[config.mk]
export PLATFORM = ihp-sg13g2
export DESIGN_NAME = spi_xfer_ctrl
export DESIGN_NICKNAME = d
export VERILOG_FILES = /design/src/rtl/spi_xfer_ctrl.sv
export SDC_FILE = /design/constraint.sdc
export NUM_CORES = 1
export LEC_CHECK = 0
export ABC_AREA = 1
export BUFFER_PORTS_ARGS = -buffer_cell sg13g2_buf_2
export CAP_MARGIN = 20
export CORE_MARGIN = 22
export CORE_UTILIZATION = 56
export CTS_CLUSTER_DIAMETER = 30
export DETAILED_ROUTE_END_ITERATION = 7
export GPL_ROUTABILITY_DRIVEN = 0
export PLACE_DENSITY = 0.81
export SLEW_MARGIN = 20
export SYNTH_ARGS = -nofsm -noshare
export SYNTH_HDL_FRONTEND = slang
export SYNTH_SLANG_ARGS = --single-unit
[constraint.sdc]
create_clock -name clk -period 1.4 [get_ports clk]
set_input_delay 0 -clock clk [delete_from_list [all_inputs] [get_ports clk]]
set_output_delay 0 -clock clk [all_outputs]
set_load 0.02 [all_outputs]
[src/rtl/spi_xfer_ctrl.sv]
// spi_xfer_ctrl: SPI mode-0 register-access frame controller.
// Sends a command byte {rd_wr, addr}, then either one write byte or N read
// bytes, using an external clock divider that produces s_clk in the clk domain.
// Optional macro SPI_CS_GUARD_EN stretches CS setup/hold to GUARD_CYCLES and
// adds an idle guard after cs_n rises. Default build: 1-clk setup/hold.
module spi_xfer_ctrl #(
  parameter int unsigned MAX_BYTES    = 15,
  parameter int unsigned GUARD_CYCLES = 4
) (
  input  logic       clk,
  input  logic       reset,
  input  logic       start,
  input  logic       rd_wr,
  input  logic [6:0] addr,
  input  logic [3:0] nbytes,
  input  logic [7:0] wr_data,
  output logic       enable_div,
  input  logic       s_clk,
  output logic       cs_n,
  output logic       mosi,
  input  logic       miso,
  output logic       busy,
  output logic       done,
  output logic [7:0] rx_data,
  output logic       rx_valid
);

  localparam logic [1:0] ST_IDLE  = 2'd0;
  localparam logic [1:0] ST_SETUP = 2'd1;
  localparam logic [1:0] ST_XFER  = 2'd2;
  localparam logic [1:0] ST_HOLD  = 2'd3;

`ifdef SPI_CS_GUARD_EN
  localparam int unsigned GUARD_LEN = (GUARD_CYCLES < 1) ? 1 : GUARD_CYCLES;
`else
  localparam int unsigned GUARD_LEN = 1;
`endif
  // Timer is wide enough for the guard length even when the guard is off.
  localparam int unsigned TW = (GUARD_CYCLES < 2) ? 1 : $clog2(GUARD_CYCLES + 1);
  localparam logic [TW-1:0] GUARD_LAST = TW'(GUARD_LEN - 1);
  localparam int unsigned MAX_LIM = (MAX_BYTES < 1) ? 1 : ((MAX_BYTES > 15) ? 15 : MAX_BYTES);
  localparam logic [3:0] MAX_CNT = 4'(MAX_LIM);

  // Read byte count: 0 means one byte, large requests saturate at MAX_CNT.
  function automatic logic [3:0] clamp_count(input logic [3:0] n);
    logic [3:0] r;
    if (n == 4'd0) begin
      r = 4'd1;
    end else if (n > MAX_CNT) begin
      r = MAX_CNT;
    end else begin
      r = n;
    end
    return r;
  endfunction

  logic [1:0]    state_q, state_d;
  logic [TW-1:0] timer_q, timer_d;
  logic [2:0]    bit_cnt_q, bit_cnt_d;
  logic [3:0]    byte_cnt_q, byte_cnt_d;
  logic [3:0]    n_data_q, n_data_d;
  logic          rd_q, rd_d;
  logic [7:0]    wr_byte_q, wr_byte_d;
  logic [6:0]    tx_q, tx_d;        // bits still to send after the one on mosi
  logic [6:0]    rx_shift_q, rx_shift_d;
  logic          s_clk_d_q;
  logic          cs_n_q, cs_n_d;
  logic          en_q, en_d;
  logic          mosi_q, mosi_d;
  logic          busy_q, busy_d;
  logic          done_q, done_d;
  logic [7:0]    rx_data_q, rx_data_d;
  logic          rx_valid_q, rx_valid_d;
  logic          rise_s, fall_s, accept_s;
  logic [7:0]    next_byte_s;

  // Frame sequencing, bit shifting and receive assembly.
  always_comb begin
    state_d     = state_q;
    timer_d     = timer_q;
    bit_cnt_d   = bit_cnt_q;
    byte_cnt_d  = byte_cnt_q;
    n_data_d    = n_data_q;
    rd_d        = rd_q;
    wr_byte_d   = wr_byte_q;
    tx_d        = tx_q;
    rx_shift_d  = rx_shift_q;
    cs_n_d      = cs_n_q;
    en_d        = en_q;
    mosi_d      = mosi_q;
    busy_d      = busy_q;
    done_d      = 1'b0;
    rx_data_d   = rx_data_q;
    rx_valid_d  = 1'b0;
    accept_s    = 1'b0;
    rise_s      = s_clk & ~s_clk_d_q;
    fall_s      = ~s_clk & s_clk_d_q;
    next_byte_s = rd_q ? 8'h00 : wr_byte_q;

    case (state_q)
      ST_IDLE: begin
`ifdef SPI_CS_GUARD_EN
        if (timer_q != {TW{1'b0}}) begin
          timer_d = timer_q - TW'(1'b1);
        end else if (start) begin
          accept_s = 1'b1;
        end else begin
          timer_d = timer_q;
        end
`else
        if (start) begin
          accept_s = 1'b1;
        end else begin
          timer_d = timer_q;
        end
`endif
      end
      ST_SETUP: begin
        if (timer_q == GUARD_LAST) begin
          state_d = ST_XFER;
          timer_d = {TW{1'b0}};
          en_d    = 1'b1;
        end else begin
          timer_d = timer_q + TW'(1'b1);
        end
      end
      ST_XFER: begin
        if (rise_s) begin
          rx_shift_d = {rx_shift_q[5:0], miso};
          if (rd_q && (byte_cnt_q != 4'd0) && (bit_cnt_q == 3'd7)) begin
            rx_data_d  = {rx_shift_q, miso};
            rx_valid_d = 1'b1;
          end else begin
            rx_valid_d = 1'b0;
          end
        end else if (fall_s) begin
          bit_cnt_d = bit_cnt_q + 3'd1;
          if (bit_cnt_q != 3'd7) begin
            mosi_d = tx_q[6];
            tx_d   = {tx_q[5:0], 1'b0};
          end else if (byte_cnt_q == n_data_q) begin
            en_d    = 1'b0;
            state_d = ST_HOLD;
            timer_d = {TW{1'b0}};
          end else begin
            byte_cnt_d = byte_cnt_q + 4'd1;
            mosi_d     = next_byte_s[7];
            tx_d       = next_byte_s[6:0];
          end
        end else begin
          rx_shift_d = rx_shift_q;
        end
      end
      ST_HOLD: begin
        if (timer_q == GUARD_LAST) begin
          state_d = ST_IDLE;
          cs_n_d  = 1'b1;
          busy_d  = 1'b0;
          done_d  = 1'b1;
          mosi_d  = 1'b0;
`ifdef SPI_CS_GUARD_EN
          timer_d = TW'(GUARD_LEN);
`else
          timer_d = {TW{1'b0}};
`endif
        end else begin
          timer_d = timer_q + TW'(1'b1);
        end
      end
      default: begin
        state_d = ST_IDLE;
        cs_n_d  = 1'b1;
        en_d    = 1'b0;
        busy_d  = 1'b0;
        mosi_d  = 1'b0;
        timer_d = {TW{1'b0}};
      end
    endcase

    if (accept_s) begin
      state_d    = ST_SETUP;
      timer_d    = {TW{1'b0}};
      cs_n_d     = 1'b0;
      busy_d     = 1'b1;
      rd_d       = rd_wr;
      wr_byte_d  = wr_data;
      n_data_d   = rd_wr ? clamp_count(nbytes) : 4'd1;
      mosi_d     = rd_wr;
      tx_d       = addr;
      bit_cnt_d  = 3'd0;
      byte_cnt_d = 4'd0;
      rx_shift_d = 7'd0;
    end else begin
      accept_s = 1'b0;
    end
  end

  // State and output registers; reset aborts any frame immediately.
  always_ff @(posedge clk or posedge reset) begin
    if (reset) begin
      state_q    <= ST_IDLE;
      timer_q    <= {TW{1'b0}};
      bit_cnt_q  <= 3'd0;
      byte_cnt_q <= 4'd0;
      n_data_q   <= 4'd0;
      rd_q       <= 1'b0;
      wr_byte_q  <= 8'h00;
      tx_q       <= 7'd0;
      rx_shift_q <= 7'd0;
      s_clk_d_q  <= 1'b0;
      cs_n_q     <= 1'b1;
      en_q       <= 1'b0;
      mosi_q     <= 1'b0;
      busy_q     <= 1'b0;
      done_q     <= 1'b0;
      rx_data_q  <= 8'h00;
      rx_valid_q <= 1'b0;
    end else begin
      state_q    <= state_d;
      timer_q    <= timer_d;
      bit_cnt_q  <= bit_cnt_d;
      byte_cnt_q <= byte_cnt_d;
      n_data_q   <= n_data_d;
      rd_q       <= rd_d;
      wr_byte_q  <= wr_byte_d;
      tx_q       <= tx_d;
      rx_shift_q <= rx_shift_d;
      s_clk_d_q  <= s_clk;
      cs_n_q     <= cs_n_d;
      en_q       <= en_d;
      mosi_q     <= mosi_d;
      busy_q     <= busy_d;
      done_q     <= done_d;
      rx_data_q  <= rx_data_d;
      rx_valid_q <= rx_valid_d;
    end
  end

  assign enable_div = en_q;
  assign cs_n       = cs_n_q;
  assign mosi       = mosi_q;
  assign busy       = busy_q;
  assign done       = done_q;
  assign rx_data    = rx_data_q;
  assign rx_valid   = rx_valid_q;

endmodule

### Word-level counts from Yosys, hierarchy flattened

Cells that the tools add are included.

| word-level totals | value |
|---|---|
| flip-flop bits (word level) | 54 |
| bits of input ports | 25 |
| output and inout bits | 14 |
| word-level logic and storage cells | 133 |

| cells by class | value |
|---|---|
| add/sub/neg operators | 3 |
| eq/ne operators | 23 |
| multiplexer cells | 61 |
| bitwise operators | 4 |
| reductions and logical operators | 25 |

Operators with widths:

| cell | number |
|---|---|
| $mux 7 | 9 |
| $mux 4 | 8 |
| $mux 3 | 10 |
| $mux 1 | 22 |
| $ne 3x3->1 const B | 7 |
| $reduce_and 5->1 | 3 |
| $mux 2 | 7 |
| $ne 2x2->1 const B | 6 |
| $reduce_bool 2->1 | 6 |
| $mux 8 | 1 |
| $reduce_bool 4->1 | 2 |
| $reduce_and 7->1 | 1 |
| $add 3x1->3 const B | 2 |
| $ne 2x1->1 const B | 3 |
| $pmux 2 s3 | 1 |
| $pmux 3 s2 | 1 |
| $reduce_and 3->1 | 2 |
| $reduce_and 6->1 | 1 |
| $add 4x1->4 const B | 1 |
| $eq 2x2->1 const B | 2 |
| $eq 4x4->1 | 1 |
| $logic_not 4->1 | 1 |
| $ne 4x4->1 const B | 1 |
| $pmux 1 s2 | 2 |
| other kinds (12) | 16 |

### Logic depth before layout (Yosys ltp)

Gate-level depths: netlist of run 1.

| depth | value |
|---|---|
| depth in word-level cells | 7 |
| depth in mapped cells | 9 |
| gate-level depth less buffers | 9 |

### Worst setup path before layout of run 1

Ideal clock, no wire load.

| path | value |
|---|---|
| kind | flip-flop to flip-flop |
| start point | register state_q[0] |
| end point | register wr_byte_q[1] |
| library setup time | 122 ps |
| arrival | 938 ps |
| required time | 1278 ps |
| setup slack | 340 ps |
| stages on the path, launching flop included | 5 |
| buffers on the path | 2 |
| period minus slack after synthesis | 1060 ps |
| cells stage by stage | dfrbpq_1 > nor3_2 > buf_2 > buf_2 > mux2_1 |

| on the way | value |
|---|---|
| cells in the longest elaborated chain, start to end | 2 |

Ends and longest elaborated chain:

| item | RTL line | RTL |
|---|---|---|
| from (decl) | 57 | `logic [1:0] state_q, state_d;` |
| from (signal assigned) | 219 | `state_q <= state_d;` |
| $logic_not 2->1 | 100 | `case (state_q)` |
| $mux 1 | 100 |  |
| to (signal assigned) | 225 | `wr_byte_q <= wr_byte_d;` |
| to (decl) | 63 | `logic [7:0] wr_byte_q, wr_byte_d;` |

Every way passes these cells.
A chain may end at the register's enable or synchronous reset.

### Worst setup path after layout of run 1

| path | value |
|---|---|
| start point | register state_q[1] |
| end point | register byte_cnt_q[2] |

| on the way | value |
|---|---|
| cells in the longest elaborated chain, start to end | 4 |
| elaborated cells on any way between the ends | 10 |
| classes of those cells | eq/ne: 4; mux: 2; reduce/logical: 4 |

Ends and longest elaborated chain:

| item | RTL line | RTL |
|---|---|---|
| $logic_not 2->1 | 100 |  |
| $mux 1 | 100 |  |
| $ne 2x1->1 (no source line) / $reduce_bool 2->1 (equally long branches) | -- |  |
| $reduce_and 5->1 (no source line) | -- |  |
| to (signal assigned) | 222 | `byte_cnt_q <= byte_cnt_d;` |
| to (decl) | 60 | `logic [3:0] byte_cnt_q, byte_cnt_d;` |

Several ways; a longest one is shown, not always the timed one.

==> impl_metrics.env, run 1 <==
export IMPL_swShare_pct=23.6
export IMPL_pwr_share_clk_pct=12.9
export IMPL_drv_fanout=0
export IMPL_synth_most_common_cell="nand2_1"
export IMPL_crit_start="state_q[1]"
export IMPL_syn_area_um2=4490
export IMPL_fin_tns_setup_ns=0
export IMPL_slew_headroom_pct=88.1
export IMPL_criticalPathCategory="reg2reg"
export IMPL_cpMaxStageDelayCell="dfrbpq_1"
export IMPL_std_cell_rows=23
export IMPL_vias=1986
export IMPL_dieArea_um2=17800
export IMPL_combPwrFrac_pct=21.5
export IMPL_synth_top_area_share_pct=59.0
export IMPL_synth_comb_area_leader="simple AND/OR/NAND/NOR gates"
export IMPL_yosys_register_bits=54
export IMPL_io_pins=39
export IMPL_ant_nets=0
export IMPL_grt_use_total_pct=6.31
export IMPL_wl_metal3_um=3130
export IMPL_drc=0
export IMPL_power_net_switching_mw=1.00
export IMPL_pwr_share_seq_pct=65.6
export IMPL_start_util_pct=57.8
export IMPL_core_region_area_um2=7760
export IMPL_cts_sinks=54
export IMPL_end_kind="register"
export IMPL_ff2ff_setup_slack_ns=0.13
export IMPL_area_growth_pct=19.3
export IMPL_yosys_area_share_simple_pct=18.6
export IMPL_numCtsBuffers=9
export IMPL_fmax_ghz=0.788
export IMPL_synth_cells=273
export IMPL_grt_max_degree=9
export IMPL_yosysWarnings=1
export IMPL_leakage_nw=182
export IMPL_first_pass_iters=4
export IMPL_path_max_fanout=8
export IMPL_wl_per_cell_um=21.6
export IMPL_crit_end="byte_cnt_q[2]"
export IMPL_worst_path_largest_cell_delay_ns=0.24
export IMPL_rsz0062_at_grt="false"
export IMPL_cts_root_buf="buf_4"
export IMPL_synth_cell_types=26
export IMPL_power_density_nw_per_um2=796
export IMPL_num_fill_cells=372
export IMPL_regToRegEndpoint="byte_cnt_q[2]"
export IMPL_ir_drop_v=0.0117
export IMPL_final_area_um2=5350
export IMPL_period_minus_slack_ns=1.27
export IMPL_internal_power_mw=3.26
export IMPL_synth_mux_area_share_pct=3.24
export IMPL_maxSlewViolCount=0
export IMPL_cp_num_buf_inv=1
export IMPL_drt_vias_per_instance=5.58
export IMPL_cts_setup_buffers=0
export IMPL_synth_top_area_cell="dfrbpq_1"
export IMPL_drt_initial_drc_count=172
export IMPL_grt_ovfl_total=0
export IMPL_crit_reg2reg_launch="state_q[1]"
export IMPL_skew_ns=0.00399
export IMPL_setup_viol=0
export IMPL_final_layout_size_suffix_gt1_share_pct=15.4
export IMPL_wl_um=7680
export IMPL_tritoncts="built"
export IMPL_critPathMostFrequentCell="nor2_1"
export IMPL_dpl_instance_area_um2=4950
export IMPL_min_path_type="in2reg"
export IMPL_grt_pass1_vias=2058
export IMPL_ys_seq_area_share_pct=59.0
export IMPL_outcome="finished clean"
export IMPL_worstPathRequired_ns=1.51
export IMPL_path_depth=7
export IMPL_reg2reg_depth=7
export IMPL_tap_cells=0
export IMPL_io_buffers=38
export IMPL_finalHoldViolations=0
export IMPL_wl_metal2_um=4380
export IMPL_fin_crit_sh_pct=90.6
export IMPL_synth_main_ff_cell="dfrbpq_1"
export IMPL_avgSynthCellArea_um2=16.4
export IMPL_dieWidth_um=133
export IMPL_cts_clk_slew_worst_paths_ns=0.05
export IMPL_synth_xor_area_share_pct=1.62
export IMPL_htreeDepth=3
export IMPL_synth_compound_area_share_pct=11.9
export IMPL_antenna_found_initial=0
export IMPL_startpoint_type="register"
export IMPL_cts_buffer_depth=2
export IMPL_worst_ep_arrival_time_ns=1.38
export IMPL_worstMarginPinSlew_ns=0.299
export IMPL_dieHeight_um=133
export IMPL_cts_resized=0
export IMPL_nNetsFinal=381
export IMPL_grt_pass1_wl_um=12400
export IMPL_top_layer="Metal4"
export IMPL_wl_metal4_um=172
export IMPL_crit_chain="nor3_2, inv_1, a21oi_2, nand2_2, nor2_1, nor2_1, nor2_1"
export IMPL_crit_family="simple AND/OR/NAND/NOR gates"
export IMPL_synth_common_cells="73 x nand2_1, 54 x dfrbpq_1, 39 x o21ai_1"
export IMPL_cap_violations=0
export IMPL_synth_nets=298
export IMPL_n_antenna_cell=0
export IMPL_worstSkewPairLatency_ns=0.23
export IMPL_synth_area_top_cells="dfrbpq_1 59%, nand2_1 12%, o21ai_1 7.9%, inv_1 4.2%, mux2_1 3.2%"
export IMPL_hpwl_um=5860
[final cells by class]
| cell class | instances | area [µm²] | area share [%] |
|---|---|---|---|
| multi-input combinational | 178 | 1590 | 29.7 |
| clock buffer | 9 | 131 | 2.44 |
| sequential | 54 | 2650 | 49.4 |
| inverter | 36 | 201 | 3.76 |
| clock inverter | 2 | 10.9 | 0.203 |
| timing repair buffer | 77 | 775 | 14.5 |
[registers in the layout (all words and copies together), names as in the netlist]
signal      flops
cs_n            1
n_data_q        4
state_q         2
wr_byte_q       8
mosi            1
busy            1
rx_shift_q      7
rx_data         8
rx_valid        1
timer_q         3
enable_div      1
rd_q            1
done            1
bit_cnt_q       3
tx_q            7
byte_cnt_q      4
s_clk_d_q       1
[power groups by stage]
stage | clock network, mW | logic, mW | registers [mW]
4_1_cts | 0.564 | 0.913 | 2.80
3_3_place_gp | 0 | 0.841 | 2.82
3_5_place_dp | 0 | 0.877 | 2.83
5_1_grt | 0.617 | 1.03 | 2.83
6_report | 0.551 | 0.915 | 2.79
2_1_floorplan | 0 | 0.648 | 2.79
[cell usage in the layout, fill, tap and decap left out]
cell type	netlist	routed
nand2_1	73	73
dfrbpq_1	54	54
o21ai_1	39	39
buf_2	3	39
inv_1	35	37
buf_1	1	22
nor2_1	19	19
dlygate4sd3_1	0	16
a21oi_1	12	12
buf_4	1	9
mux2_1	8	8
xnor2_1	4	4
a22oi_1	4	4
nor3_1	3	3
nor3_2	2	2
nand2_2	2	2
nand3_1	2	2
and2_1	2	2
inv_4	1	1
or2_1	1	1
nor2_2	1	1
a21oi_2	1	1
nand3b_1	1	1
a221oi_1	1	1
xor2_1	1	1
nor2b_1	1	1
nand2b_1	1	1
[per-stage QoR]
step	instances	worst slack (ns)	util, %	power [mW]	hold WS, ns
final	356	0.131	69.0	4.26	0.0167
after floorplan	273	0.246	-	3.44	0.0322
after global routing	356	0.0193	69.0	4.47	0.00207
after CTS	356	0.138	69.0	4.27	0.00834
after detailed placement	329	0.161	63.8	3.70	0.100
after global placement	329	0.210	63.8	3.66	0.102
[worst reg2reg max path, stage delays in order (launching register included)]
cell,delay [ns]
dfrbpq_1,0.24
nor3_2,0.24
inv_1,0.21
a21oi_2,0.13
nand2_2,0.14
nor2_1,0.08
nor2_1,0.05
nor2_1,0.06
[worst min-delay path by stage]
stage / slack (ns) / start / to / cells after the start
2_1_floorplan: 0.03 / s_clk / s_clk_d_q / 0
5_1_grt: 0.002 / rd_wr / rd_q / 3
6_report: 0.02 / rd_wr / n_data_q[3] / 3
3_5_place_dp: 0.10 / s_clk / s_clk_d_q / 1
4_1_cts: 0.008 / rd_wr / n_data_q[1] / 3
3_3_place_gp: 0.10 / s_clk / s_clk_d_q / 1
[layer usage]
metal	track usage (%)	vias up
Metal3	9.17	32
Metal4	0	0
Metal5	0	-
Metal1	-	1085
Metal2	17.1	869
[timing repair]
item | 4_1_cts | 5_1_grt
hold buffers | 16 | 0
setup endpoints to repair | 0 | 0
hold endpoints to repair | 17 | 0
[logic make-up (layout without fill, tap and decap cells)]
group,Yosys count,count (layout)
compound gates,57,57
buf+inv,41,124
simple gates,108,108
flops,54,54
xor+xnor,5,5
mux,8,8
Power figures use the tool's default switching activity.
==> run 2: changes to the inputs <==
--- a/config.mk
+++ b/config.mk
@@ -6,14 +6,14 @@
 export NUM_CORES = 1
 export LEC_CHECK = 0
 export ABC_AREA = 1
-export BUFFER_PORTS_ARGS = -buffer_cell sg13g2_buf_2
+export BUFFER_PORTS_ARGS = -buffer_cell sg13g2_buf_4
 export CAP_MARGIN = 20
 export CORE_MARGIN = 22
 export CORE_UTILIZATION = 56
 export CTS_CLUSTER_DIAMETER = 30
 export DETAILED_ROUTE_END_ITERATION = 7
 export GPL_ROUTABILITY_DRIVEN = 0
-export PLACE_DENSITY = 0.81
+export PLACE_DENSITY = 0.85
 export SLEW_MARGIN = 20
 export SYNTH_ARGS = -nofsm -noshare
 export SYNTH_HDL_FRONTEND = slang
==> impl_metrics.env, run 2 (synthesized netlist as in run 1, its figures left out) <==
export IMPL_final_layout_size_suffix_gt1_share_pct=17.3
export IMPL_dieWidth_um=133
export IMPL_n_antenna_cell=0
export IMPL_wl_per_cell_um=22.3
export IMPL_io_buffers=38
export IMPL_slew_headroom_pct=88.7
export IMPL_fin_tns_setup_ns=0
export IMPL_cts_clk_slew_worst_paths_ns=0.05
export IMPL_power_density_nw_per_um2=775
export IMPL_maxSlewViolCount=0
export IMPL_grt_pass1_wl_um=12800
export IMPL_fin_crit_sh_pct=90.6
export IMPL_antenna_found_initial=0
export IMPL_hpwl_um=6030
export IMPL_worst_ep_arrival_time_ns=1.38
export IMPL_cts_setup_buffers=0
export IMPL_path_max_fanout=8
export IMPL_critPathMostFrequentCell="buf_1"
export IMPL_cap_violations=0
export IMPL_setup_viol=0
export IMPL_vias=2038
export IMPL_rsz0062_at_grt="false"
export IMPL_grt_ovfl_total=0
export IMPL_grt_pass1_vias=2078
export IMPL_grt_use_total_pct=6.43
export IMPL_drc=0
export IMPL_worst_path_largest_cell_delay_ns=0.27
export IMPL_dieHeight_um=133
export IMPL_startpoint_type="register"
export IMPL_criticalPathCategory="reg2reg"
export IMPL_dp_cells=326
export IMPL_htreeDepth=3
export IMPL_worstPathRequired_ns=1.51
export IMPL_final_area_um2=5570
export IMPL_dieArea_um2=17800
export IMPL_core_region_area_um2=7760
export IMPL_cts_root_buf="buf_4"
export IMPL_grt_max_degree=9
export IMPL_drt_initial_drc_count=122
export IMPL_nNetsFinal=378
export IMPL_period_minus_slack_ns=1.27
export IMPL_holdWs_ns=0.0426
export IMPL_outcome="finished clean"
export IMPL_cpMaxStageDelayCell="nor3_2"
export IMPL_drt_vias_per_instance=5.77
export IMPL_fmax_ghz=0.788
export IMPL_crit_family="buffers and inverters"
export IMPL_ir_drop_v=0.00628
export IMPL_ant_nets=0
export IMPL_finalHoldViolations=0
export IMPL_tap_cells=0
export IMPL_worstSkewPairLatency_ns=0.23
export IMPL_cts_sinks=54
export IMPL_numCtsBuffers=9
export IMPL_fin_util_pct=71.8
export IMPL_mostFrequentLayoutCell="nand2_1"
export IMPL_io_pins=39
export IMPL_crit_chain="nor3_2, buf_1, buf_1, a22oi_1, and2_1, o21ai_1"
export IMPL_skew_ns=0.00455
export IMPL_dp_slack_ns=0.105
export IMPL_leakage_nw=177
export IMPL_stdcell_count=353
export IMPL_area_growth_pct=24.2
export IMPL_first_pass_iters=4
export IMPL_cts_buffer_depth=2
export IMPL_worstMarginPinSlew_ns=0.284
export IMPL_wl_um=7860
export IMPL_std_cell_rows=23
export IMPL_finalPower_mw=4.32
export IMPL_cp_num_buf_inv=2
export IMPL_start_util_pct=57.8
export IMPL_fin_ws_ns=0.131
export IMPL_end_kind="register"
export IMPL_min_path_type="in2reg"
export IMPL_final_cell_mix="73 x nand2_1, 54 x dfrbpq_1, 48 x buf_4"
export IMPL_dpl_instance_area_um2=5160
export IMPL_tritoncts="built"
export IMPL_drv_fanout=0
run 2: metal layers:
layer	routed length [µm]	up-vias	track usage, %
Metal1	-	1080	-
Metal2	4440	930	17.3
Metal3	3270	28	9.43
Metal4	145	0	0
Metal5	0	-	0
run 2: where the power goes:
group          switching (mW)  internal (mW)
combinational           0.532          0.435
sequential              0.170           2.63
clock                   0.313          0.241
run 2: worst paths after layout:
| kind | from | endpoint | slack [ns] | cells after the start |
|---|---|---|---|---|
| min reg2reg | rx_shift_q[1] | rx_shift_q[2] | 0.29 | 2 |
| max reg2reg | state_q[0] | tx_q[2] | 0.13 | 6 |
| max | state_q[0] | tx_q[2] | 0.13 | 6 |
| max in group asynchronous | reset | rx_data[7] | 0.91 | 4 |
| min in group asynchronous | reset | tx_q[1] | 0.17 | 3 |
| min | addr[4] | tx_q[4] | 0.04 | 5 |
run 2: tightest hold or removal path, cell delays in order:
cell     delay (ns)
buf_4          0.06
nand2_1        0.04
nand2_1        0.05
a21oi_1        0.05
o21ai_1        0.05
run 2: cell type report:
class	instances	area (µm²)
flip-flops and latches	54	2650
repair buffers	74	989
clock inverters	2	10.9
clock buffers	9	131
multi-input cells	178	1590
fillers	354	2190
inverters	36	201
run 2: what timing repair did:
item	4_1_cts	5_1_grt
setup endpoints to repair	0	3
hold endpoints to repair	17	0
hold buffers	16	0
resized for setup	0	1
==> run 3: changes to the inputs <==
--- a/config.mk
+++ b/config.mk
@@ -5,15 +5,15 @@
 export SDC_FILE = /design/constraint.sdc
 export NUM_CORES = 1
 export LEC_CHECK = 0
-export ABC_AREA = 1
 export BUFFER_PORTS_ARGS = -buffer_cell sg13g2_buf_4
 export CAP_MARGIN = 20
 export CORE_MARGIN = 22
-export CORE_UTILIZATION = 56
+export CORE_UTILIZATION = 58
+export CTS_BUF_LIST = sg13g2_buf_2 sg13g2_buf_4 sg13g2_buf_8
 export CTS_CLUSTER_DIAMETER = 30
 export DETAILED_ROUTE_END_ITERATION = 7
 export GPL_ROUTABILITY_DRIVEN = 0
-export PLACE_DENSITY = 0.85
+export PLACE_DENSITY = 0.87
 export SLEW_MARGIN = 20
 export SYNTH_ARGS = -nofsm -noshare
 export SYNTH_HDL_FRONTEND = slang
==> impl_metrics.env, run 3 <==
export IMPL_worstMarginPinSlew_ns=0.264
export IMPL_fin_ws_ns=0.165
export IMPL_tritoncts="built"
export IMPL_drv_fanout=0
export IMPL_cap_violations=0
export IMPL_hold_depth=4
export IMPL_htreeDepth=3
export IMPL_worstPathRequired_ns=1.52
export IMPL_synth_cells=242
export IMPL_wl_per_cell_um=26.2
export IMPL_rsz0062_at_grt="false"
export IMPL_final_cell_mix="54 x dfrbpq_1, 47 x buf_4, 30 x nand2_1"
export IMPL_regToRegEndpoint="wr_byte_q[7]"
export IMPL_io_buffers=38
export IMPL_start_util_pct=59.4
export IMPL_wl_metal3_um=3420
export IMPL_n_antenna_cell=0
export IMPL_core_region_area_um2=7680
export IMPL_ff2ff_setup_slack_ns=0.16
export IMPL_seq_area_um2=2650
export IMPL_reg2reg_depth=5
export IMPL_fin_tns_setup_ns=0
export IMPL_synth_top_area_cell="dfrbpq_1"
export IMPL_cts_buffer_depth=2
export IMPL_fin_crit_sh_pct=88.2
export IMPL_io_pins=39
export IMPL_vias=2019
export IMPL_maxSlewViolCount=0
export IMPL_std_cell_rows=23
export IMPL_crit_reg2reg_launch="state_q[1]"
export IMPL_num_fill_cells=330
export IMPL_synth_top_area_share_pct=58.0
export IMPL_wl_metal4_um=452
export IMPL_drt_initial_drc_count=188
export IMPL_leakage_nw=169
export IMPL_synth_main_ff_cell="dfrbpq_1"
export IMPL_yosysWarnings=1
export IMPL_wl_um=8420
export IMPL_cts_sinks=54
export IMPL_avgSynthCellArea_um2=18.8
export IMPL_dieHeight_um=133
export IMPL_drc=0
export IMPL_synth_common_cells="54 x dfrbpq_1, 30 x nand2_1, 26 x o21ai_1"
export IMPL_area_growth_pct=23.2
export IMPL_numCtsBuffers=9
export IMPL_wl_metal2_um=4550
export IMPL_final_layout_size_suffix_gt1_share_pct=18.0
export IMPL_worst_ep_arrival_time_ns=1.36
export IMPL_worstHoldEndpoint="tx_q[6]"
export IMPL_grt_use_total_pct=6.92
export IMPL_slew_headroom_pct=89.5
export IMPL_path_max_fanout=8
export IMPL_stdcell_count=322
export IMPL_period_minus_slack_ns=1.24
export IMPL_synth_cell_types=31
export IMPL_outcome="finished clean"
export IMPL_cts_root_buf="buf_4"
export IMPL_dieWidth_um=133
export IMPL_grt_pass1_wl_um=13400
export IMPL_mostFrequentLayoutCell="dfrbpq_1"
export IMPL_power_density_nw_per_um2=787
export IMPL_synth_most_common_cell="dfrbpq_1"
export IMPL_ir_drop_v=0.0103
export IMPL_multi_input_area_um2=1730
export IMPL_dp_slack_ns=0.134
export IMPL_grt_ovfl_total=0
export IMPL_ys_seq_area_share_pct=58.0
export IMPL_grt_max_degree=9
export IMPL_fmax_ghz=0.810
export IMPL_dieArea_um2=17600
export IMPL_first_pass_iters=4
export IMPL_ant_nets=0
export IMPL_yosys_register_bits=54
export IMPL_grt_pass1_vias=1978
export IMPL_nNetsFinal=347
export IMPL_synth_nets=267
export IMPL_worstSkewPairLatency_ns=0.23
export IMPL_setup_viol=0
export IMPL_hp_start="addr[6]"
export IMPL_hpwl_um=6230
export IMPL_antenna_found_initial=0
export IMPL_finalPower_mw=4.42
export IMPL_dp_cells=293
export IMPL_tap_cells=0
export IMPL_synth_area_top_cells="dfrbpq_1 58%, mux2_1 7.2%, o21ai_1 5.2%, nand2_1 4.8%, xnor2_1 3.5%"
export IMPL_drt_vias_per_instance=6.27
export IMPL_criticalPathCategory="reg2reg"
export IMPL_syn_area_um2=4560
export IMPL_cts_clk_slew_worst_paths_ns=0.05
export IMPL_end_kind="register"
export IMPL_skew_ns=0.00582
export IMPL_cts_setup_buffers=0
export IMPL_startpoint_type="register"
export IMPL_min_path_type="in2reg"
export IMPL_finalHoldViolations=0
## run 3: cell types whose count changed after synthesis, sizes merged, moves of 9 or more
cell / before / now
o21ai: 39 / 26
nor2: 20 / 11
mux2: 8 / 18
nand2: 75 / 31
inv: 36 / 12
## run 3: per-stage QoR
stage / hold slack (ns) / area, µm² / util (%)
after floorplan: 0.0322 / 4560 / -
after global placement: 0.105 / 5180 / 67.5
after detailed placement: 0.106 / 5180 / 67.5
after CTS: 0.0287 / 5620 / 73.1
after global routing: 0.0238 / 5620 / 73.2
final: 0.0396 / 5620 / 73.2
## run 3: area by class of cell
| cell class | instances | share of cell area, % |
|---|---|---|
| flip-flops and latches | 54 | 47.1 |
| multi-input cells | 164 | 30.8 |
| repair buffers | 81 | 18.4 |
| clock buffers | 9 | 2.32 |
| inverters | 12 | 1.16 |
| clock inverters | 2 | 0.194 |
## run 3: timing repair
action,CTS,global route
hold buffers,18,0
hold endpoints to repair,19,0
setup endpoints to repair,0,2
gates resized for setup,0,1
## run 3: worst max-delay path by stage
stage | startpoint | end | slack, ns
CTS | state_q[1] | n_data_q[2] | 0.11
finish | state_q[1] | wr_byte_q[7] | 0.16
global route | state_q[1] | byte_cnt_q[3] | 0.07
floorplan | reset | bit_cnt_q[0] | 0.25
global placement | state_q[1] | tx_q[1] | 0.21
detailed placement | state_q[1] | wr_byte_q[7] | 0.13
## run 3: critical path: stages, from the launching register on
cell and delay, ns:
dfrbpq_1 0.25, nand2b_1 0.20, nor2_2 0.16, buf_1 0.21
buf_1 0.14, mux2_1 0.17
## run 3: power breakdown
| part | internal [mW] | switching (mW) |
|---|---|---|
| registers | 2.65 | 0.193 |
| logic | 0.518 | 0.514 |
| clock network | 0.241 | 0.306 |
| total | 3.41 | 1.01 |
## run 3: cell families after synthesis
kind of cell	share of synthesized area (%)
buffers and inverters	4.14
XOR/XNOR	4.14
AO/OA/AOI/OAI	9.82
multiplexers	7.16
AND/OR/NAND/NOR	16.7
flip-flops	58.0
## run 3: metal layers
metal   vias up  part of all wire, %  GRT usage [%]
Metal1     1031                    -              -
Metal5        -                    0              0
Metal2      918                   54           19.2
Metal3       70                   41           9.68
Metal4        0                  5.4              0
